This run uses the IHP SG13G2 PDK with a modified .lib file. The gates' delay, capacitance and power values were changed, so the results differ from those of the original IHP SG13G2. The other PDK files (.lef, .gds, wire RC) are unchanged.

**src/rtl/debounce_bank.sv**
```systemverilog
// Bank of independent push-button debouncers with edge pulses and an optional auto-repeat.
// Optional feature: define DEBOUNCE_AUTOREPEAT_EN to build the per-channel auto-repeat counters.
module debounce_bank #(
  parameter int CHANNELS      = 4,
  parameter int STABLE_TICKS  = 4,
  parameter int REPEAT_DELAY  = 16,
  parameter int REPEAT_PERIOD = 8
) (
  input  logic                clk,
  input  logic                clearn,
  input  logic                tick,
  input  logic [CHANNELS-1:0] raw_in,
  output logic [CHANNELS-1:0] stable_out,
  output logic [CHANNELS-1:0] rise_pulse,
  output logic [CHANNELS-1:0] fall_pulse,
  output logic [CHANNELS-1:0] repeat_pulse,
  output logic                any_event
);

  localparam int CW = $clog2(STABLE_TICKS + 1);

  logic [CHANNELS-1:0] r_sync1;
  logic [CHANNELS-1:0] r_sync2;
  logic [CHANNELS-1:0] r_stable;
  logic [CHANNELS-1:0] r_rise;
  logic [CHANNELS-1:0] r_fall;
  logic [CW-1:0]       r_cnt [CHANNELS];
  logic [CHANNELS-1:0] w_toggle;
  logic [CHANNELS-1:0] w_stable_nxt;

  // NOTE: all sequential state uses non-blocking assignments so every flop samples pre-edge values.
  always_ff @(posedge clk or negedge clearn) begin
    if (!clearn) begin
      r_sync1 <= '0;
      r_sync2 <= '0;
    end else begin
      r_sync1 <= raw_in;
      r_sync2 <= r_sync1;
    end
  end

  // A channel toggles on the tick that completes STABLE_TICKS consecutive differing samples.
  always_comb begin
    w_toggle = '0;
    for (int i = 0; i < CHANNELS; i++) begin
      w_toggle[i] = tick && (r_sync2[i] != r_stable[i]) && (r_cnt[i] == CW'(STABLE_TICKS - 1));
    end
    w_stable_nxt = r_stable ^ w_toggle;
  end

  // NOTE: the counter array is only CHANNELS small registers, so it is reset like any other state.
  always_ff @(posedge clk or negedge clearn) begin
    if (!clearn) begin
      r_stable <= '0;
      r_rise   <= '0;
      r_fall   <= '0;
      for (int i = 0; i < CHANNELS; i++) begin
        r_cnt[i] <= '0;
      end
    end else begin
      r_rise <= w_toggle & ~r_stable;
      r_fall <= w_toggle & r_stable;
      for (int i = 0; i < CHANNELS; i++) begin
        if (tick) begin
          if (r_sync2[i] == r_stable[i]) begin
            r_cnt[i] <= '0;
          end else if (w_toggle[i]) begin
            r_cnt[i]    <= '0;
            r_stable[i] <= ~r_stable[i];
          end else begin
            r_cnt[i] <= r_cnt[i] + CW'(1);
          end
        end
      end
    end
  end

`ifdef DEBOUNCE_AUTOREPEAT_EN
  localparam int RW = $clog2(REPEAT_DELAY + 1);

  logic [RW-1:0]       r_rpt_cnt [CHANNELS];
  logic [CHANNELS-1:0] r_repeat;

  // After the first pulse the counter restarts part-way so later pulses come every REPEAT_PERIOD ticks.
  always_ff @(posedge clk or negedge clearn) begin
    if (!clearn) begin
      r_repeat <= '0;
      for (int i = 0; i < CHANNELS; i++) begin
        r_rpt_cnt[i] <= '0;
      end
    end else begin
      for (int i = 0; i < CHANNELS; i++) begin
        if (!w_stable_nxt[i]) begin
          r_rpt_cnt[i] <= '0;
          r_repeat[i]  <= 1'b0;
        end else if (tick && r_stable[i]) begin
          if (r_rpt_cnt[i] == RW'(REPEAT_DELAY - 1)) begin
            r_rpt_cnt[i] <= RW'(REPEAT_DELAY - REPEAT_PERIOD);
            r_repeat[i]  <= 1'b1;
          end else begin
            r_rpt_cnt[i] <= r_rpt_cnt[i] + RW'(1);
            r_repeat[i]  <= 1'b0;
          end
        end else begin
          r_repeat[i] <= 1'b0;
        end
      end
    end
  end

  assign repeat_pulse = r_repeat;
`else
  localparam int unused_rpt_cfg = REPEAT_DELAY + REPEAT_PERIOD;

  assign repeat_pulse = '0;
`endif

  assign stable_out = r_stable;
  assign rise_pulse = r_rise;
  assign fall_pulse = r_fall;
  assign any_event  = |(r_rise | r_fall | repeat_pulse);

endmodule

```
**config.mk**
```make
export PLATFORM = ihp-sg13g2
export DESIGN_NAME = debounce_bank
export DESIGN_NICKNAME = d
export VERILOG_FILES = /design/src/rtl/debounce_bank.sv
export SDC_FILE = /design/constraint.sdc
export NUM_CORES = 1
export LEC_CHECK = 0
export BUFFER_PORTS_ARGS = -buffer_cell sg13g2_buf_2
export CAP_MARGIN = 15
export CORE_MARGIN = 18
export CORE_UTILIZATION = 44
export CTS_CLUSTER_SIZE = 5
export DETAILED_ROUTE_END_ITERATION = 8
export HOLD_SLACK_MARGIN = 0.03
export LIB_FILES = /design/modified/sg13g2_stdcell_typ_1p20V_25C.lib
export PLACE_DENSITY = 0.67
export SLEW_MARGIN = 10
export SYNTH_ARGS = -nofsm -noshare
export SYNTH_HDL_FRONTEND = slang
export SYNTH_SLANG_ARGS = --single-unit
```
**constraint.sdc**
```tcl
create_clock -name clk -period 1.35 [get_ports clk]
set_input_delay 0.0675 -clock clk [delete_from_list [all_inputs] [get_ports clk]]
set_output_delay 0.0675 -clock clk [all_outputs]
set_load 0.01 [all_outputs]
```
**ihp-sg13g2_excerpts/config.mk**
```make
# From ihp-sg13g2/config.mk (excerpt)
# The design's config.mk overrides what is set with ?=.
export DONT_USE_CELLS += \
sg13g2_lgcp_1 \
sg13g2_sighold \
sg13g2_slgcp_1 \
sg13g2_dfrbp_2
export MIN_ROUTING_LAYER    ?= Metal2
export MAX_ROUTING_LAYER    ?= Metal5
```
**ihp-sg13g2_excerpts/tech.lef**
```lef
# From ihp-sg13g2/lef/sg13g2_tech.lef (excerpt)
LAYER Metal2
  TYPE ROUTING ;
  DIRECTION VERTICAL ;
  PITCH 0.48 ;
  WIDTH 0.20 ;
END Metal2
LAYER Metal3
  TYPE ROUTING ;
  DIRECTION HORIZONTAL ;
  PITCH 0.42 ;
  WIDTH 0.20 ;
END Metal3
LAYER Metal4
  TYPE ROUTING ;
  DIRECTION VERTICAL ;
  PITCH 0.48 ;
  WIDTH 0.20 ;
END Metal4
LAYER Metal5
  TYPE ROUTING ;
  DIRECTION HORIZONTAL ;
  PITCH 0.42 ;
  WIDTH 0.20 ;
END Metal5
# From ihp-sg13g2/lef/sg13g2_stdcell.lef (excerpt)
SITE CoreSite
  CLASS CORE ;
  SIZE 0.48 BY 3.78 ;
END CoreSite
```
**ihp-sg13g2_excerpts/setRC.tcl**
```tcl
# From ihp-sg13g2/setRC.tcl (excerpt)
# Resistance in kohm and capacitance in pF, per um of wire. Final timing uses extracted values instead.
set_layer_rc -layer Metal2 -resistance 2.53519E-03 -capacitance 1.69121E-04
set_layer_rc -layer Metal3 -resistance 1.54329E-03 -capacitance 1.82832E-04
set_layer_rc -layer Metal4 -resistance 6.31424E-04 -capacitance 1.66454E-04
set_layer_rc -layer Metal5 -resistance 6.84051E-04 -capacitance 8.57431E-05
set_wire_rc -signal -resistance 2.07259E-03 -capacitance 1.73072E-04
set_wire_rc -clock -resistance 2.48603E-03 -capacitance 1.44812E-04
```
**ihp-sg13g2_excerpts/modified/cells.lib**
```liberty
/* Modified .lib (not the original IHP SG13G2 values) */
/* Excerpt of the modified library that the flow read. It holds, for a selection of cell families,
   the type with the most total area after synthesis of the first run. Some cells of the worst setup
   path after synthesis of the first run are included. Delay tables are given for some arcs of that
   path, cut to the rows and columns near its slews and loads. Of an arc's conditions, only those
   that set its delay on the path are kept. The other tables are samples, cut to their first index
   points. Other cells, attributes and tables are omitted. */
/* /design/modified/sg13g2_stdcell_typ_1p20V_25C.lib (modified) */
library (sg13g2_stdcell_typ_1p20V_25C) {
  delay_model : table_lookup;
  capacitive_load_unit (1,pf);
  leakage_power_unit : "1pW";
  time_unit : "1ns";
  voltage_unit : "1V";
  input_threshold_pct_fall : 50;
  input_threshold_pct_rise : 50;
  nom_voltage : 1.2;
  output_threshold_pct_fall : 50;
  output_threshold_pct_rise : 50;
  slew_lower_threshold_pct_fall : 20;
  slew_lower_threshold_pct_rise : 20;
  slew_upper_threshold_pct_fall : 80;
  slew_upper_threshold_pct_rise : 80;
  power_lut_template (POWER_7x7ds1) {
    variable_1 : input_transition_time;
    variable_2 : total_output_net_capacitance;
  }
  lu_table_template (TIMING_DELAY_7x7ds1) {
    variable_1 : input_net_transition;
    variable_2 : total_output_net_capacitance;
  }
  power_lut_template (passive_POWER_7x1ds1) {
    variable_1 : input_transition_time;
  }
  cell (sg13g2_a21oi_1) {
    area : 9.072;
    cell_leakage_power : 78.9891;
    pin (Y) {
      direction : "output";
      function : "!((A1*A2)+B1)";
      max_capacitance : 0.3;
      timing () {
        related_pin : "A2";
        timing_sense : negative_unate;
        timing_type : combinational;
        cell_fall (TIMING_DELAY_7x7ds1) {
          index_1 ("0.0186, 0.0966, 0.174");
          index_2 ("0.001, 0.0234, 0.039");
          values ( \
            "0.0424146, 0.134096, 0.196185", \
            "0.0703494, 0.170316, 0.23292", \
            "0.0887122, 0.201685, 0.26681" \
          );
        }
      }
    }
    pin (A1) {
      direction : "input";
      capacitance : 0.00295364;
    }
    pin (A2) {
      direction : "input";
      capacitance : 0.0029885;
    }
    pin (B1) {
      direction : "input";
      capacitance : 0.00282072;
    }
  }
  cell (sg13g2_and2_1) {
    area : 9.072;
    cell_leakage_power : 48.1635;
    pin (X) {
      direction : "output";
      function : "(A*B)";
      max_capacitance : 0.3;
      timing () {
        related_pin : "A";
        timing_sense : positive_unate;
        timing_type : combinational;
        cell_rise (TIMING_DELAY_7x7ds1) {
          index_1 ("0.0186, 0.0966, 0.174");
          index_2 ("0.001, 0.0234, 0.039");
          values ( \
            "0.0570158, 0.116171, 0.153755", \
            "0.084699, 0.144691, 0.18221", \
            "0.102865, 0.163568, 0.201281" \
          );
        }
      }
    }
    pin (A) {
      direction : "input";
      capacitance : 0.00231373;
    }
    pin (B) {
      direction : "input";
      capacitance : 0.00230787;
    }
  }
  cell (sg13g2_buf_1) {
    area : 7.2576;
    cell_leakage_power : 67.2934;
    pin (X) {
      direction : "output";
      function : "A";
      max_capacitance : 0.3;
      timing () {
        related_pin : "A";
        timing_sense : positive_unate;
        timing_type : combinational;
        cell_rise (TIMING_DELAY_7x7ds1) {
          index_1 ("0.0186, 0.0966");
          index_2 ("0.001, 0.0234, 0.039");
          values ( \
            "0.0362817, 0.08418, 0.11599", \
            "0.0605712, 0.108936, 0.140799" \
          );
        }
      }
    }
    pin (A) {
      direction : "input";
      capacitance : 0.00228602;
    }
  }
  cell (sg13g2_dfrbpq_1) {
    area : 48.9888;
    cell_leakage_power : 336.941;
    pin (Q) {
      direction : "output";
      function : "IQ";
      max_capacitance : 0.3;
      timing () {
        related_pin : "CLK";
        timing_sense : non_unate;
        timing_type : rising_edge;
        cell_rise (TIMING_DELAY_7x7ds1) {
          index_1 ("0.0186, 0.0966");
          index_2 ("0.0234, 0.039");
          values ( \
            "0.21934, 0.262223", \
            "0.257105, 0.300103" \
          );
        }
      }
    }
    pin (CLK) {
      direction : "input";
      capacitance : 0.0034621;
      internal_power () {
        rise_power (passive_POWER_7x1ds1) {
          index_1 ("0.0186, 0.0966");
          values ( \
            "0.0192214, 0.0185493" \
          );
        }
      }
    }
    pin (D) {
      direction : "input";
      capacitance : 0.00177452;
    }
    pin (RESET_B) {
      direction : "input";
      capacitance : 0.00635832;
    }
    ff (IQ,IQN) {
      clear : "RESET_B'";
      clocked_on : "CLK";
      next_state : "D";
    }
  }
  cell (sg13g2_inv_1) {
    area : 5.4432;
    cell_leakage_power : 23.3112;
    pin (Y) {
      direction : "output";
      function : "!(A)";
      max_capacitance : 0.3;
      timing () {
        related_pin : "A";
        timing_sense : negative_unate;
        timing_type : combinational;
        cell_rise (TIMING_DELAY_7x7ds1) {
          index_1 ("0.0186, 0.0966, 0.174");
          index_2 ("0.001, 0.0234, 0.039");
          values ( \
            "0.0141896, 0.0585789, 0.0884145", \
            "0.027485, 0.0878915, 0.118916", \
            "0.0341269, 0.111111, 0.145754" \
          );
        }
      }
    }
    pin (A) {
      direction : "input";
      capacitance : 0.00329757;
    }
  }
  cell (sg13g2_mux2_1) {
    area : 18.144;
    cell_leakage_power : 165.047;
    pin (X) {
      direction : "output";
      function : "(!S*A0)+(S*A1)";
      max_capacitance : 0.3;
      timing () {
        related_pin : "A0";
        timing_sense : positive_unate;
        timing_type : combinational;
        cell_rise (TIMING_DELAY_7x7ds1) {
          index_1 ("0.0186, 0.0966");
          index_2 ("0.001, 0.0234");
          values ( \
            "0.0614324, 0.116346", \
            "0.0890472, 0.144219" \
          );
        }
      }
    }
    pin (A0) {
      direction : "input";
      capacitance : 0.00339227;
    }
    pin (A1) {
      direction : "input";
      capacitance : 0.00351922;
    }
    pin (S) {
      direction : "input";
      capacitance : 0.00616138;
    }
  }
  cell (sg13g2_nand2b_1) {
    area : 9.072;
    cell_leakage_power : 45.0163;
    pin (Y) {
      direction : "output";
      function : "!(!A_N*B)";
      max_capacitance : 0.3;
      timing () {
        related_pin : "A_N";
        timing_sense : positive_unate;
        timing_type : combinational;
        cell_rise (TIMING_DELAY_7x7ds1) {
          index_1 ("0.0186, 0.0966, 0.174");
          index_2 ("0.001, 0.0234");
          values ( \
            "0.030733, 0.0693622", \
            "0.0504102, 0.0893762", \
            "0.0628202, 0.102143" \
          );
        }
      }
    }
    pin (A_N) {
      direction : "input";
      capacitance : 0.00264577;
    }
    pin (B) {
      direction : "input";
      capacitance : 0.00356994;
    }
  }
  cell (sg13g2_nor2_1) {
    area : 7.2576;
    pin (Y) {
      direction : "output";
      function : "!(A+B)";
      max_capacitance : 0.3;
      timing () {
        related_pin : "B";
        timing_sense : negative_unate;
        timing_type : combinational;
        cell_rise (TIMING_DELAY_7x7ds1) {
          index_1 ("0.0186, 0.0966");
          index_2 ("0.001, 0.0234");
          values ( \
            "0.0265828, 0.125913", \
            "0.0437387, 0.152391" \
          );
        }
      }
    }
    pin (A) {
      direction : "input";
      capacitance : 0.00337515;
    }
    pin (B) {
      direction : "input";
      capacitance : 0.00324016;
    }
  }
  cell (sg13g2_nor3_1) {
    area : 9.072;
    cell_leakage_power : 65.608;
    pin (Y) {
      direction : "output";
      function : "!(A+B+C)";
      max_capacitance : 0.3;
      internal_power () {
        related_pin : "C";
        rise_power (POWER_7x7ds1) {
          index_1 ("0.0186, 0.0966, 0.174");
          index_2 ("0.001, 0.0234");
          values ( \
            "0.00380574, 0.00422437", \
            "0.00363279, 0.00394952", \
            "0.00378367, 0.00387807" \
          );
        }
      }
    }
    pin (A) {
      direction : "input";
      capacitance : 0.00334219;
    }
    pin (B) {
      direction : "input";
      capacitance : 0.00335471;
    }
    pin (C) {
      direction : "input";
      capacitance : 0.00321762;
    }
  }
  cell (sg13g2_o21ai_1) {
    area : 9.072;
    cell_leakage_power : 70.9184;
    pin (Y) {
      direction : "output";
      function : "!((A1+A2)*B1)";
      max_capacitance : 0.3;
      timing () {
        related_pin : "A1";
        timing_sense : negative_unate;
        timing_type : combinational;
        cell_rise (TIMING_DELAY_7x7ds1) {
          index_1 ("0.0186, 0.0966, 0.174");
          index_2 ("0.001, 0.0234, 0.039");
          values ( \
            "0.0494627, 0.165484, 0.244928", \
            "0.0705577, 0.189464, 0.269117", \
            "0.0842742, 0.209986, 0.289931" \
          );
        }
      }
      internal_power () {
        related_pin : "B1";
        rise_power (POWER_7x7ds1) {
          index_1 ("0.0186, 0.0966, 0.174");
          index_2 ("0.001, 0.0234, 0.039");
          values ( \
            "0.0024166, 0.00314943, 0.00313855", \
            "0.00219775, 0.00281263, 0.00286824", \
            "0.00240933, 0.00260621, 0.00280078" \
          );
        }
      }
    }
    pin (A1) {
      direction : "input";
      capacitance : 0.00340527;
    }
    pin (A2) {
      direction : "input";
      capacitance : 0.00337401;
    }
    pin (B1) {
      direction : "input";
      capacitance : 0.00324173;
    }
  }
  cell (sg13g2_tielo) {
    area : 7.2576;
    cell_leakage_power : 32.9734;
    pin (L_LO) {
      direction : "output";
      function : "0";
    }
  }
  cell (sg13g2_xnor2_1) {
    area : 14.5152;
    cell_leakage_power : 130.494;
    pin (Y) {
      direction : "output";
      function : "!(A^B)";
      max_capacitance : 0.3;
    }
    pin (A) {
      direction : "input";
      capacitance : 0.00646506;
    }
    pin (B) {
      direction : "input";
      capacitance : 0.00585156;
    }
  }
  cell (sg13g2_xor2_1) {
    area : 14.5152;
    pin (X) {
      direction : "output";
      function : "(A^B)";
      max_capacitance : 0.3;
      timing () {
        related_pin : "A";
        timing_sense : positive_unate;
        timing_type : combinational;
        when : "!B";
        cell_rise (TIMING_DELAY_7x7ds1) {
          index_1 ("0.0966, 0.174, 0.3294");
          index_2 ("0.001, 0.0234, 0.039");
          values ( \
            "0.107615, 0.239411, 0.329179", \
            "0.132276, 0.263446, 0.353038", \
            "0.168631, 0.29908, 0.388441" \
          );
        }
      }
    }
    pin (A) {
      direction : "input";
      capacitance : 0.00660706;
    }
    pin (B) {
      direction : "input";
      capacitance : 0.00590595;
    }
  }
}
```
The following results are with the modified .lib, not the original.
# == Word-level counts from Yosys, hierarchy flattened ==
# Cells that the tools add are included.
# op_classes
n_bitwise,12
addsub,4
n_eq_ne,12
reduce_logical,13
muxes,8
# ops
op,n
$mux W3,8
$add A3 B1 Y3 const B,4
$eq A3 B2 Y1 const B,4
$reduce_and A3 Y1,4
$and A4 B4 Y4,2
$logic_and A1 B1 Y1,8
$not A1 Y1,8
$eq A1 B1 Y1,4
$ne A1 B1 Y1,4
$not A4 Y4,1
$or A4 B4 Y4,1
$reduce_or A4 Y1,1
# totals
out_inout_bits,17
in_bits,7
ff_bits,32

# == Depth between registers and ports, before layout ==
# Gate-level depths: netlist of the first run.
# depth
depth_word,5
depth_mapped,4
depth_no_buf,3

# == Least setup slack after synthesis of the first run ==
# OpenSTA, ideal clock, no wires.
# synth_timing
path_type,reg-to-reg
startpoint,"reg r_stable[0], in the netlist stable_out[0]"
endpoint,reg r_cnt[11] (netlist name)
t_required_ns,1.232
setup_time_ns,0.118
slack_ns,0.697
arrival_ns,0.536
synth_period_minus_slack_ns,0.653
stages_incl_launch_ff,4
path_cell_list,dfrbpq_1 xor2_1 a21oi_1 nor2_1
# synth_between
elab_chain_cells,5
word_cells_on_any_way,6
# synth_rtl
item,line_no,source
"start, declared",24,logic [CHANNELS-1:0] r_stable;
"start signal, assigned by index",69,r_stable[i] <= ~r_stable[i];
$ne A1 B1 Y1,46,w_toggle[i] = tick && (r_sync2[i] != r_stable[i]) && (r_cnt[i] == CW'(STABLE_TICKS - 1));
$logic_and A1 B1 Y1 (2 in series),46,
$mux W3,67,end else if (w_toggle[i]) begin
$mux W3 *,65,if (r_sync2[i] == r_stable[i]) begin
"end signal, assigned by index",71,r_cnt[i] <= r_cnt[i] + CW'(1);
"end, declared",27,logic [CW-1:0] r_cnt [CHANNELS];
# Mark *: on every way between the ends. The rest lies on a longest branch, timed or not.
# A chain may end at the register's enable or synchronous reset.

# == Final worst setup path of the first run ==
# layout_timing
startpoint,"reg r_stable[1], in the netlist stable_out[1]"
endpoint,reg r_cnt[8] (netlist name)
# Same word-level chain as after synthesis.

# == The excerpt's cells in the synthesized netlist of the first run ==
# synth_cell_usage
lib_cell,n,total_area_um2
dfrbpq_1,32,1567.6
o21ai_1,10,90.7
nor3_1,8,72.6
nand2b_1,7,63.5
inv_1,11,59.9
mux2_1,3,54.4
and2_1,4,36.3
buf_1,4,29.0
xnor2_1,2,29.0
xor2_1,2,29.0
a21oi_1,3,27.2
nor2_1,2,14.5
tielo,1,7.3
types not in the excerpt (10),25,268.5
all cells,114,2349.6

# == Cell delays on the worst setup path before layout of the first run ==
# OpenSTA, ideal clock, no wires.
# synth_path_start
path_type,reg-to-reg
launch_clk_at_ns,0.0000
# synth_path_arcs
lib_cell,pins,edges,input_transition_ns,fanout,output_load_pF,cell_delay_ns
dfrbpq_1,CLK to Q,rise to rise,0.0000,5,0.0269,0.2199
xor2_1,A to X,rise to rise,0.1160,4,0.0135,0.1870
a21oi_1,A2 to Y,rise to fall,0.1412,1,0.0032,0.0913
nor2_1,B to Y,fall to rise,0.0515,1,0.0018,0.0373
# synth_capture
arrival_ns,0.5356
t_required_ns,1.2322
slack_ns,0.6966

The following results are with the modified .lib, not the original.
==> insert_results.sql, run 1 <==
INSERT INTO impl_metrics (metric_group, metric, value, unit) VALUES
('grt', 'antenna_found_initial', '0', ''),
('grt', 'grt_start_max_net_pins', '9', ''),
('timing', 'unrepaired_setup_endpoints_after_global_routing', 'false', ''),
('synth', 'postSynthRegisterBits', '32', ''),
('synth', 'synth_top_cell_by_area', 'dfrbpq_1', ''),
('clocking', 'cts_buffer_depth', '2', ''),
('detailed_routing', 'totalWireLength', '3.399', 'mm'),
('grt', 'track_usage', '0.04573', ''),
('power', 'worst_ir_drop_vdd', '4.808', 'mV'),
('placed_design', 'place_congestion', '0.4803', ''),
('detailed_routing', 'route.detailed.wl_per_inst', '22.81', 'microns'),
('worst_setup_path', 'endpoint', 'r_cnt[8]', ''),
('placed_design', 'postPlaceCellArea', '0.002526', 'sq mm'),
('floorplan', 'top_level_ports', '24', ''),
('cells_and_area', 'nFillCells', '277', ''),
('floorplan', 'die_width', '109.1', 'microns'),
('timing', 'maxSlewViolCount', '0', ''),
('cells_and_area', 'drive_above_1_share', '0.2013', ''),
('worst_setup_path', 'timing.critical_path.arrival', '740', 'ps'),
('cells_and_area', 'multi_input_area', '653.2', 'sq um'),
('clocking', 'cts_tree', 'built', ''),
('placed_design', 'place_hpwl', '2.478', 'mm'),
('timing', 'timing.final.crit_period', '706.7', 'ps'),
('floorplan', 'die_height', '109.1', 'microns'),
('grt', 'first_pass_grt_wire_length', '5.724', 'mm'),
('clocking', 'tritoncts.num_buffers', '9', ''),
('floorplan', 'design.die.area', '0.01190', 'sq mm'),
('synth', 'synth.yosys.seq_area_share', '0.6672', ''),
('detailed_routing', 'avgViaCountPerCell', '5.564', ''),
('clocking', 'worst_skew_pair.late_latency', '150', 'ps'),
('run_status', 'run_status', 'complete, no violations', ''),
('timing', 'timing.final.crit_share', '0.5235', ''),
('floorplan', 'initial_utilization', '0.4514', ''),
('timing', 'finClkSkew', '1.709', 'ps'),
('worst_setup_path', 'worst_case_reg_to_reg_path_depth', '3', ''),
('synth', 'synth_flop_cell', 'dfrbpq_1', ''),
('detailed_routing', 'vias', '829', ''),
('timing', 'whs', '89.29', 'ps'),
('synth', 'ys_types', '23', ''),
('detailed_routing', 'drt_pass1_iterations', '4', ''),
('synth', 'yosys.cell_count.top_type', 'dfrbpq_1', ''),
('synth', 'synthCells', '114', ''),
('worst_setup_path', 'r2r-end', 'r_cnt[8]', ''),
('synth', 'syn_avg_cell_area', '20.61', 'sq um'),
('worst_setup_path', 'critical_path.endpoint_type', 'flop', ''),
('worst_setup_path', 'worstSetupPathType', 'reg -> reg', ''),
('timing', 'achievable-frequency', '1415', 'MHz'),
('clocking', 'post_cts_resized', '0', ''),
('clocking', 'htreeDepth', '3', ''),
('clocking', 'cts.repair_timing.setup_buffer_count', '0', ''),
('power', 'power_per_cell_area', '1470', 'mW/mm^2'),
('grt', 'grt_remaining_overflow', '0', ''),
('floorplan', 'core-area', '0.005206', 'sq mm'),
('synth', 'syn-cell-area', '0.002350', 'sq mm'),
('worst_setup_path', 'timing.critical_path.from_type', 'flop', ''),
('cells_and_area', 'final_nets', '158', ''),
('synth', 'yosys-top-cells-count', 'dfrbpq_1 (32), inv_1 (11), o21ai_1 (10)', ''),
('placed_design', 'io_buffers', '19', ''),
('grt', 'grt_pass1_vias', '904', ''),
('clocking', 'ctsRootBufferMaster', 'buf_4', ''),
('cells_and_area', 'area_growth', '15.83', '%'),
('floorplan', 'tap-cell-count', '0', ''),
('timing', 'worst_pin_slew', '196.1', 'ps'),
('clocking', 'clk_pin_slew_worst_paths', '30', 'ps'),
('timing', 'timing.setup.tns', '0', 'ps'),
('timing', 'drv_fanout', '0', ''),
('worst_setup_path', 'startpoint', 'stable_out[1]', ''),
('detailed_routing', 'drtIter0Drc', '25', ''),
('cells_and_area', 'fin_area', '0.002722', 'sq mm'),
('cells_and_area', 'register_area', '0.001568', 'sq mm'),
('worst_setup_path', 'path_max_fanout', '5', '');
[registers in the layout, indices dropped and copies added, names as in the netlist]
signal and cells:
r_cnt 12, fall_pulse 4, r_sync2 4, stable_out 4, rise_pulse 4, r_sync1 4
[per-stage QoR]
| step | setup WS, ps | instances | util |
|---|---|---|---|
| global route | 592.4 | 149 | 0.5228 |
| floorplan | 696.6 | 117 | - |
| detailed placement | 615.6 | 136 | 0.4852 |
| global placement | 658.9 | 136 | 0.4852 |
| finish | 643.3 | 149 | 0.5228 |
| CTS | 641.5 | 149 | 0.5228 |
[critical path: stages (launching register included)]
cell and delay (ps):
dfrbpq_1 230, xor2_1 210, a21oi_1 100, nor2_1 40
[power breakdown]
part,internal (uW),switching (uW),total (uW)
Sequential,2660,139,2800
Combinational,326,186,512
Clock,471,222,693
[routing by layer]
metal | GRT usage | vias up | wire length [microns] | share of wire
Metal5 | 0 | - | 0 | 0
Metal4 | 0 | 0 | 8 | 0.0024
Metal3 | 0.07338 | 4 | 1441 | 0.42
Metal2 | 0.1150 | 359 | 1950 | 0.57
Metal1 | - | 466 | - | -
[layout make-up]
cell class / instances / area share
Sequential cell: 32 / 0.5760
Multi-Input combinational cell: 64 / 0.2400
Timing Repair Buffer: 29 / 0.1033
Clock buffer: 9 / 0.04800
Inverter: 11 / 0.02200
Tie cell: 4 / 0.01067
[kinds of logic (layout without fill, tap and decap cells)]
kind of cell / count (synthesis) / in the layout / synth area share
xor gates and xnor gates: 4 / 4 / 0.02471
muxes: 5 / 5 / 0.04016
AOI/OAI and AO/OA: 15 / 15 / 0.05943
buffers and inverters: 17 / 49 / 0.05174
and+or+nand+nor: 40 / 40 / 0.1537
other: 1 / 4 / 0.003089
DFF: 32 / 32 / 0.6672
[cell usage in the layout, fill, tap and decap left out, drive strengths merged]
master	instances
o21ai	10
tielo	4
nand2b	7
nor2	2
a21oi	3
dlygate4sd3	4
nor4	2
inv	11
mux2	5
nand3	2
a22oi	2
buf	34
nor2b	4
nand4	2
nand2	7
xnor2	2
nand3b	2
nor3	8
and2	4
dfrbpq	32
xor2	2
[how the worst min path moves through the flow]
stage                          from    endpoint  slack, ps  cells past startpoint
after floorplan           raw_in[0]  r_sync1[0]        100                      0
after global placement    raw_in[1]  r_sync1[1]        140                      1
after detailed placement  raw_in[1]  r_sync1[1]        140                      1
after CTS                      tick    r_cnt[0]         80                      3
after global routing           tick    r_cnt[0]         90                      3
final                          tick    r_cnt[0]         90                      3
[repair_timing]
| action | in CTS | in global routing |
|---|---|---|
| endpoints found under the setup margin | 0 | 0 |
| hold buffers | 4 | 0 |
| hold endpoints to repair | 4 | 0 |
Power figures use the tool's default switching activity.
==> inputs of run 2 (changes only) <==
==> constraint.sdc (replaced) <==
create_clock -name clk -period 0.8 [get_ports clk]
set_input_delay 0.04 -clock clk [delete_from_list [all_inputs] [get_ports clk]]
set_output_delay 0.04 -clock clk [all_outputs]
set_load 0.01 [all_outputs]
The following results are with the modified .lib, not the original.
==> run 2 against run 1 <==
  * Clock-buffer cell count is the same
  * Core utilization grew 0.28 points
  * Critical path depth is the same
  * Combinational power grew 68%
  * Clock power grew 70%
  * Critical path type unchanged
  * Largest power group unchanged
==> insert_results.sql, run 2 (synthesized netlist as in run 1, its figures left out) <==
INSERT INTO impl_metrics (metric_group, metric, value, unit) VALUES
('run_status', 'run_status', 'complete, no violations', ''),
('clocking', 'worst_skew_pair.late_latency', '150', 'ps'),
('clocking', 'cts.repair_timing.setup_buffer_count', '0', ''),
('timing', 'timing.final.crit_share', '0.8864', ''),
('worst_setup_path', 'reg2reg_slack', '90', 'ps'),
('power', 'power.static_leakage', '0.09868', 'uW'),
('floorplan', 'top_level_ports', '24', ''),
('worst_setup_path', 'crit_path_max_incr_delay', '230', 'ps'),
('timing', 'number_of_hold_violations_in_the_final_report', '0', ''),
('hold_path', 'hp-class', 'in -> reg', ''),
('power', 'p_total', '6756', 'uW'),
('placed_design', 'pre_cts_ws', '102.9', 'ps'),
('floorplan', 'die_width', '109.1', 'microns'),
('cells_and_area', 'layoutNonFillerInstCount', '151', ''),
('detailed_routing', 'drtAntennaViolNets', '0', ''),
('worst_setup_path', 'timing.critical_path.required', '830', 'ps'),
('timing', 'drv_fanout', '0', ''),
('floorplan', 'die_height', '109.1', 'microns'),
('placed_design', 'place_congestion', '0.4795', ''),
('worst_setup_path', 'reg2reg_from', 'stable_out[0]', ''),
('worst_setup_path', 'worst_path_max_delay_cell', 'dfrbpq_1', ''),
('timing', 'achievable-frequency', '1410', 'MHz'),
('timing', 'maxSlewViolCount', '0', ''),
('clocking', 'cts_tree', 'built', ''),
('power', 'power_per_cell_area', '2469', 'mW/mm^2'),
('worst_setup_path', 'timing.critical_path.arrival', '740', 'ps'),
('cells_and_area', 'register_area', '0.001568', 'sq mm'),
('hold_path', 'hold-path-cell-count', '3', ''),
('worst_setup_path', 'worstSetupPathType', 'reg -> reg', ''),
('cells_and_area', 'drive_above_1_share', '0.1987', ''),
('floorplan', 'initial_utilization', '0.4514', ''),
('timing', 'maxSlewHeadroom', '0.9284', ''),
('timing', 'timing.final.crit_period', '709.1', 'ps'),
('clocking', 'tritoncts.num_buffers', '9', ''),
('placed_design', 'place_hpwl', '2.502', 'mm'),
('clocking', 'cts_buffer_depth', '2', ''),
('detailed_routing', 'drt_pass1_iterations', '3', ''),
('power', 'worst_ir_drop_vdd', '36.21', 'mV'),
('detailed_routing', 'drtIter0Drc', '32', ''),
('detailed_routing', 'route.detailed.wl_per_inst', '21.71', 'microns'),
('floorplan', 'tap-cell-count', '0', ''),
('detailed_routing', 'totalWireLength', '3.278', 'mm'),
('timing', 'setup_viol_count_final', '0', ''),
('cells_and_area', 'final_common_cell', 'dfrbpq_1', ''),
('grt', 'grt_pass1_vias', '916', ''),
('clocking', 'clkSinkCount', '32', ''),
('floorplan', 'core-area', '0.005206', 'sq mm'),
('cells_and_area', 'area_growth', '16.45', '%'),
('hold_path', 'hold_path.startpoint', 'tick', ''),
('worst_setup_path', 'critical_path.endpoint_type', 'flop', ''),
('grt', 'antenna_found_initial', '0', ''),
('clocking', 'ctsRootBufferMaster', 'buf_4', ''),
('cells_and_area', 'antenna_cells', '0', ''),
('cells_and_area', 'largest_register_ff_count', '12', ''),
('placed_design', 'io_buffers', '19', ''),
('job', 'max_capacitance_violation_count', '0', ''),
('detailed_routing', 'vias', '856', ''),
('detailed_routing', 'avgViaCountPerCell', '5.669', ''),
('cells_and_area', 'final_nets', '160', ''),
('timing', 'finClkSkew', '3.662', 'ps'),
('cells_and_area', 'multi_input_area', '653.2', 'sq um'),
('clocking', 'htreeDepth', '3', ''),
('timing', 'unrepaired_setup_endpoints_after_global_routing', 'false', ''),
('worst_setup_path', 'timing.critical_path.from_type', 'flop', ''),
('timing', 'setup_ws', '90.87', 'ps'),
('cells_and_area', 'largest-register', 'r_cnt', ''),
('worst_setup_path', 'path_cells', 'xor2_1 > a21oi_1 > nor2_1', ''),
('worst_setup_path', 'worst_case_reg_to_reg_path_depth', '3', ''),
('grt', 'grt_remaining_overflow', '0', ''),
('detailed_routing', 'route.detailed.drc', '0', ''),
('hold_path', 'timing.hold.worst_endpoint', 'r_cnt[10]', ''),
('cells_and_area', 'nFillCells', '280', ''),
('floorplan', 'design.die.area', '0.01190', 'sq mm'),
('floorplan', 'placement_rows', '19', ''),
('grt', 'first_pass_grt_wire_length', '5.630', 'mm'),
('grt', 'grt_start_max_net_pins', '9', ''),
('placed_design', 'place_inst', '138', ''),
('worst_setup_path', 'critical_path.top_delay_family', 'flip-flops', ''),
('worst_setup_path', 'r2r-end', 'r_cnt[11]', ''),
('cells_and_area', 'mostFrequentLayoutCells', 'dfrbpq_1 (32), buf_2 (19), inv_1 (11)', ''),
('worst_setup_path', 'path_max_fanout', '5', ''),
('worst_setup_path', 'critical_path_buf_inv_count', '0', ''),
('grt', 'track_usage', '0.04324', ''),
('timing', 'timing.setup.tns', '0', 'ps'),
('timing', 'worst_pin_slew', '179.6', 'ps'),
('clocking', 'clk_pin_slew_worst_paths', '30', 'ps');
## run 2: cell types whose count changed in the layout (fill, tap and decap cells not counted)
cell   previous run  this run
buf_1             6         8
## run 2: worst min-delay path, cell delays in order
cell and delay (ps):
buf_2 70, nand3_1 30, o21ai_1 30
## run 2: per-layer routing
metal	track usage	part of all wire	routed length, microns
Metal2	0.1137	0.56	1821
Metal5	0	0	0
Metal4	0	0.0058	19
Metal3	0.06566	0.44	1438
## run 2: cell type report
class / count / share of cell area
Clock buffer: 9 / 0.04775
Inverter: 11 / 0.02188
Multi-Input combinational cell: 64 / 0.2387
Sequential cell: 32 / 0.5729
Tie cell: 4 / 0.01061
Timing Repair Buffer: 31 / 0.1081
## run 2: report_power, final
group          switching, uW  internal [uW]
Clock                    379            796
Combinational            308            553
Sequential               236           4480
Total                    923           5830
## run 2: worst max path at each step
| stage | slack, ps | start | to | depth (start not counted) |
|---|---|---|---|---|
| 2_1_floorplan | 150 | stable_out[0] | r_cnt[11] | 3 |
| 3_3_place_gp | 140 | stable_out[1] | r_cnt[8] | 3 |
| 3_5_place_dp | 100 | stable_out[1] | r_cnt[7] | 3 |
| 4_1_cts | 90 | stable_out[0] | r_cnt[11] | 3 |
| 5_1_grt | 30 | stable_out[0] | r_cnt[11] | 3 |
| 6_report | 90 | stable_out[0] | r_cnt[11] | 3 |
## run 2: what timing repair did
action,CTS,global route
hold buffers,4,0
resized for setup,0,0
hold endpoints to repair,4,0
## run 2: metrics by stage
stage	hold slack, ps	utilization	instance area, sq um
floorplan	71.91	-	2371
global placement	115.2	0.4880	2540
detailed placement	116.0	0.4880	2540
CTS	52.72	0.5256	2736
global route	51.74	0.5256	2736
finish	52.86	0.5256	2736
==> inputs of run 3 (changes only) <==
--- a/config.mk
+++ b/config.mk
@@ -7,13 +7,13 @@
 export LEC_CHECK = 0
 export BUFFER_PORTS_ARGS = -buffer_cell sg13g2_buf_2
 export CAP_MARGIN = 15
+export CORE_ASPECT_RATIO = 0.8
 export CORE_MARGIN = 18
-export CORE_UTILIZATION = 44
+export CORE_UTILIZATION = 31
 export CTS_CLUSTER_SIZE = 5
 export DETAILED_ROUTE_END_ITERATION = 8
 export HOLD_SLACK_MARGIN = 0.03
 export LIB_FILES = /design/modified/sg13g2_stdcell_typ_1p20V_25C.lib
-export PLACE_DENSITY = 0.67
 export SLEW_MARGIN = 10
 export SYNTH_ARGS = -nofsm -noshare
 export SYNTH_HDL_FRONTEND = slang
The following results are with the modified .lib, not the original.
==> run 3 against run 2 <==
  * Via count grew 2.6%
  * Worst hold slack got worse by 3.9 ps
  * Global-route usage shrank 0.41 points
  * Maximum frequency decreased by 0.87%
  * Clock-buffer cell count unchanged
  * Cell count grew 0.66%
  * Non-clock buffer count is 1 higher
  * Die area up 28%
  * First-iteration DRC count rose by 53%
  * Wire length up 13%
  * Critical path depth did not move
  * Cell area increased by 0.26%
  * Largest power group unchanged
==> insert_results.sql, run 3 (synthesized netlist as in run 1, its figures left out) <==
INSERT INTO impl_metrics (metric_group, metric, value, unit) VALUES
('power', 'switching_share', '0.1415', ''),
('power', 'power.static_leakage', '0.1709', 'uW'),
('cells_and_area', 'final_nets', '161', ''),
('placed_design', 'place_inst', '139', ''),
('worst_setup_path', 'timing.critical_path.from_type', 'flop', ''),
('grt', 'grt_pass1_vias', '962', ''),
('timing', 'setup_viol_count_final', '0', ''),
('worst_setup_path', 'timing.critical_path.arrival', '760', 'ps'),
('placed_design', 'place_congestion', '0.4965', ''),
('floorplan', 'die_height', '113.9', 'microns'),
('grt', 'antenna_found_initial', '0', ''),
('cells_and_area', 'area_growth', '16.76', '%'),
('clocking', 'cts.repair_timing.setup_buffer_count', '0', ''),
('power', 'p_int', '5834', 'uW'),
('grt', 'first_pass_grt_wire_length', '6.112', 'mm'),
('timing', 'achievable-frequency', '1398', 'MHz'),
('timing', 'timing.final.crit_share', '0.8942', ''),
('timing', 'worst_pin_slew', '188.4', 'ps'),
('grt', 'grt_start_max_net_pins', '9', ''),
('floorplan', 'design.die.area', '0.01518', 'sq mm'),
('detailed_routing', 'drtIter0Drc', '49', ''),
('timing', 'finClkSkew', '1.613', 'ps'),
('cells_and_area', 'layoutNonFillerInstCount', '152', ''),
('worst_setup_path', 'worstSetupPathType', 'reg -> reg', ''),
('timing', 'timing.final.crit_period', '715.4', 'ps'),
('cells_and_area', 'register_area', '0.001568', 'sq mm'),
('clocking', 'clk_pin_slew_worst_paths', '30', 'ps'),
('cells_and_area', 'final_common_cell', 'dfrbpq_1', ''),
('clocking', 'tritoncts.num_buffers', '9', ''),
('floorplan', 'initial_utilization', '0.3205', ''),
('power', 'clockPowerShare', '0.176', ''),
('grt', 'grt_remaining_overflow', '0', ''),
('timing', 'drv_fanout', '0', ''),
('timing', 'unrepaired_setup_endpoints_after_global_routing', 'false', ''),
('cells_and_area', 'nFillCells', '473', ''),
('hold_path', 'hp-class', 'in -> reg', ''),
('power', 'power_per_cell_area', '2477', 'mW/mm^2'),
('detailed_routing', 'route.detailed.drc', '0', ''),
('power', 'power_frac_seq', '0.695', ''),
('worst_setup_path', 'reg2reg_slack', '80', 'ps'),
('clocking', 'htreeDepth', '3', ''),
('job', 'max_capacitance_violation_count', '0', ''),
('floorplan', 'die_width', '133.3', 'microns'),
('detailed_routing', 'totalWireLength', '3.697', 'mm'),
('cells_and_area', 'antenna_cells', '0', ''),
('worst_setup_path', 'crit_path_max_incr_delay', '230', 'ps'),
('detailed_routing', 'avgViaCountPerCell', '5.776', ''),
('placed_design', 'io_buffers', '19', ''),
('worst_setup_path', 'path_max_fanout', '5', ''),
('cells_and_area', 'multi_input_area', '653.2', 'sq um'),
('timing', 'maxSlewHeadroom', '0.9249', ''),
('floorplan', 'tap-cell-count', '0', ''),
('power', 'part_of_the_total_power_dissipated_in_combinational_logic', '0.129', ''),
('grt', 'track_usage', '0.03910', ''),
('detailed_routing', 'drtAntennaViolNets', '0', ''),
('run_status', 'run_status', 'complete, no violations', ''),
('cells_and_area', 'largest-register', 'r_cnt', ''),
('detailed_routing', 'drt_pass1_iterations', '2', ''),
('worst_setup_path', 'critical_path.endpoint_type', 'flop', ''),
('power', 'netSwitchingPower', '961.9', 'uW'),
('clocking', 'post_cts_resized', '0', ''),
('power', 'worst_ir_drop_vdd', '11.12', 'mV'),
('timing', 'maxSlewViolCount', '0', ''),
('timing', 'timing.setup.tns', '0', 'ps'),
('cells_and_area', 'largest_register_ff_count', '12', ''),
('clocking', 'cts_tree', 'built', ''),
('clocking', 'clkSinkCount', '32', ''),
('detailed_routing', 'vias', '878', ''),
('floorplan', 'core-area', '0.007330', 'sq mm'),
('floorplan', 'top_level_ports', '24', ''),
('worst_setup_path', 'path_cells', 'xor2_1 > a21oi_1 > nor2_1', ''),
('worst_setup_path', 'timing.critical_path.required', '840', 'ps'),
('cells_and_area', 'mostFrequentLayoutCells', 'dfrbpq_1 (32), buf_2 (19), inv_1 (11)', ''),
('clocking', 'worst_skew_pair.late_latency', '160', 'ps'),
('cells_and_area', 'drive_above_1_share', '0.1974', ''),
('placed_design', 'place_hpwl', '2.829', 'mm'),
('clocking', 'ctsRootBufferMaster', 'buf_4', ''),
('clocking', 'cts_buffer_depth', '2', ''),
('timing', 'number_of_hold_violations_in_the_final_report', '0', ''),
('detailed_routing', 'route.detailed.wl_per_inst', '24.32', 'microns'),
('floorplan', 'placement_rows', '20', ''),
('worst_setup_path', 'worst_path_max_delay_cell', 'dfrbpq_1', '');
## run 3: per-layer routing
metal   routed length (microns)  global-route usage  up-vias
Metal1                        -                   -      476
Metal2                     1982             0.09890      398
Metal4                        7                   0        0
Metal5                        0                   0        -
Metal3                     1708             0.06253        4
## run 3: worst paths after layout
path                                from  cells past startpoint       endpoint
max                        stable_out[1]                      3       r_cnt[8]
max reg2reg                stable_out[1]                      3       r_cnt[8]
min                                 tick                      3      r_cnt[10]
min in group asynchronous         clearn                      1  stable_out[1]
min reg2reg                   r_sync1[2]                      0     r_sync2[2]
max in group asynchronous         clearn                      2  rise_pulse[0]
## run 3: worst max-delay path, delay by kind of cell (launching register included)
kind | cells | cell delay, ps
DFF | 1 | 230
xor gates and xnor gates | 1 | 210
and+or+nand+nor | 1 | 40
AOI/OAI and AO/OA | 1 | 110
## run 3: timing repair
| action | CTS | global route |
|---|---|---|
| setup endpoints to repair | 0 | 0 |
| hold buffers | 4 | 0 |
| endpoints found under the hold margin | 4 | 0 |
## run 3: power groups by stage
| stage | registers [uW] | clock network [uW] | logic [uW] |
|---|---|---|---|
| floorplan | 4720 | 0 | 571 |
| global placement | 4720 | 0 | 829 |
| detailed placement | 4750 | 0 | 862 |
| CTS | 4720 | 1220 | 888 |
| global route | 4760 | 1300 | 972 |
| finish | 4720 | 1200 | 878 |
## run 3: cell type report
| class | count | area share |
|---|---|---|
| sequential | 32 | 0.5714 |
| tie | 4 | 0.01058 |
| inverter | 11 | 0.02183 |
| clock buffer | 9 | 0.04762 |
| multi-input combinational | 64 | 0.2381 |
| timing repair buffer | 32 | 0.1104 |
## run 3: per-stage QoR
step	hold slack (ps)	cell area [sq um]	util	power, uW	worst slack (ps)
2_1_floorplan	71.91	2371	-	5293	146.6
3_3_place_gp	115.9	2547	0.3475	5550	143.2
3_5_place_dp	115.8	2547	0.3475	5612	97.27
4_1_cts	45.29	2743	0.3743	6833	84.82
5_1_grt	45.71	2743	0.3743	7028	9.625
6_report	48.95	2743	0.3743	6796	84.62
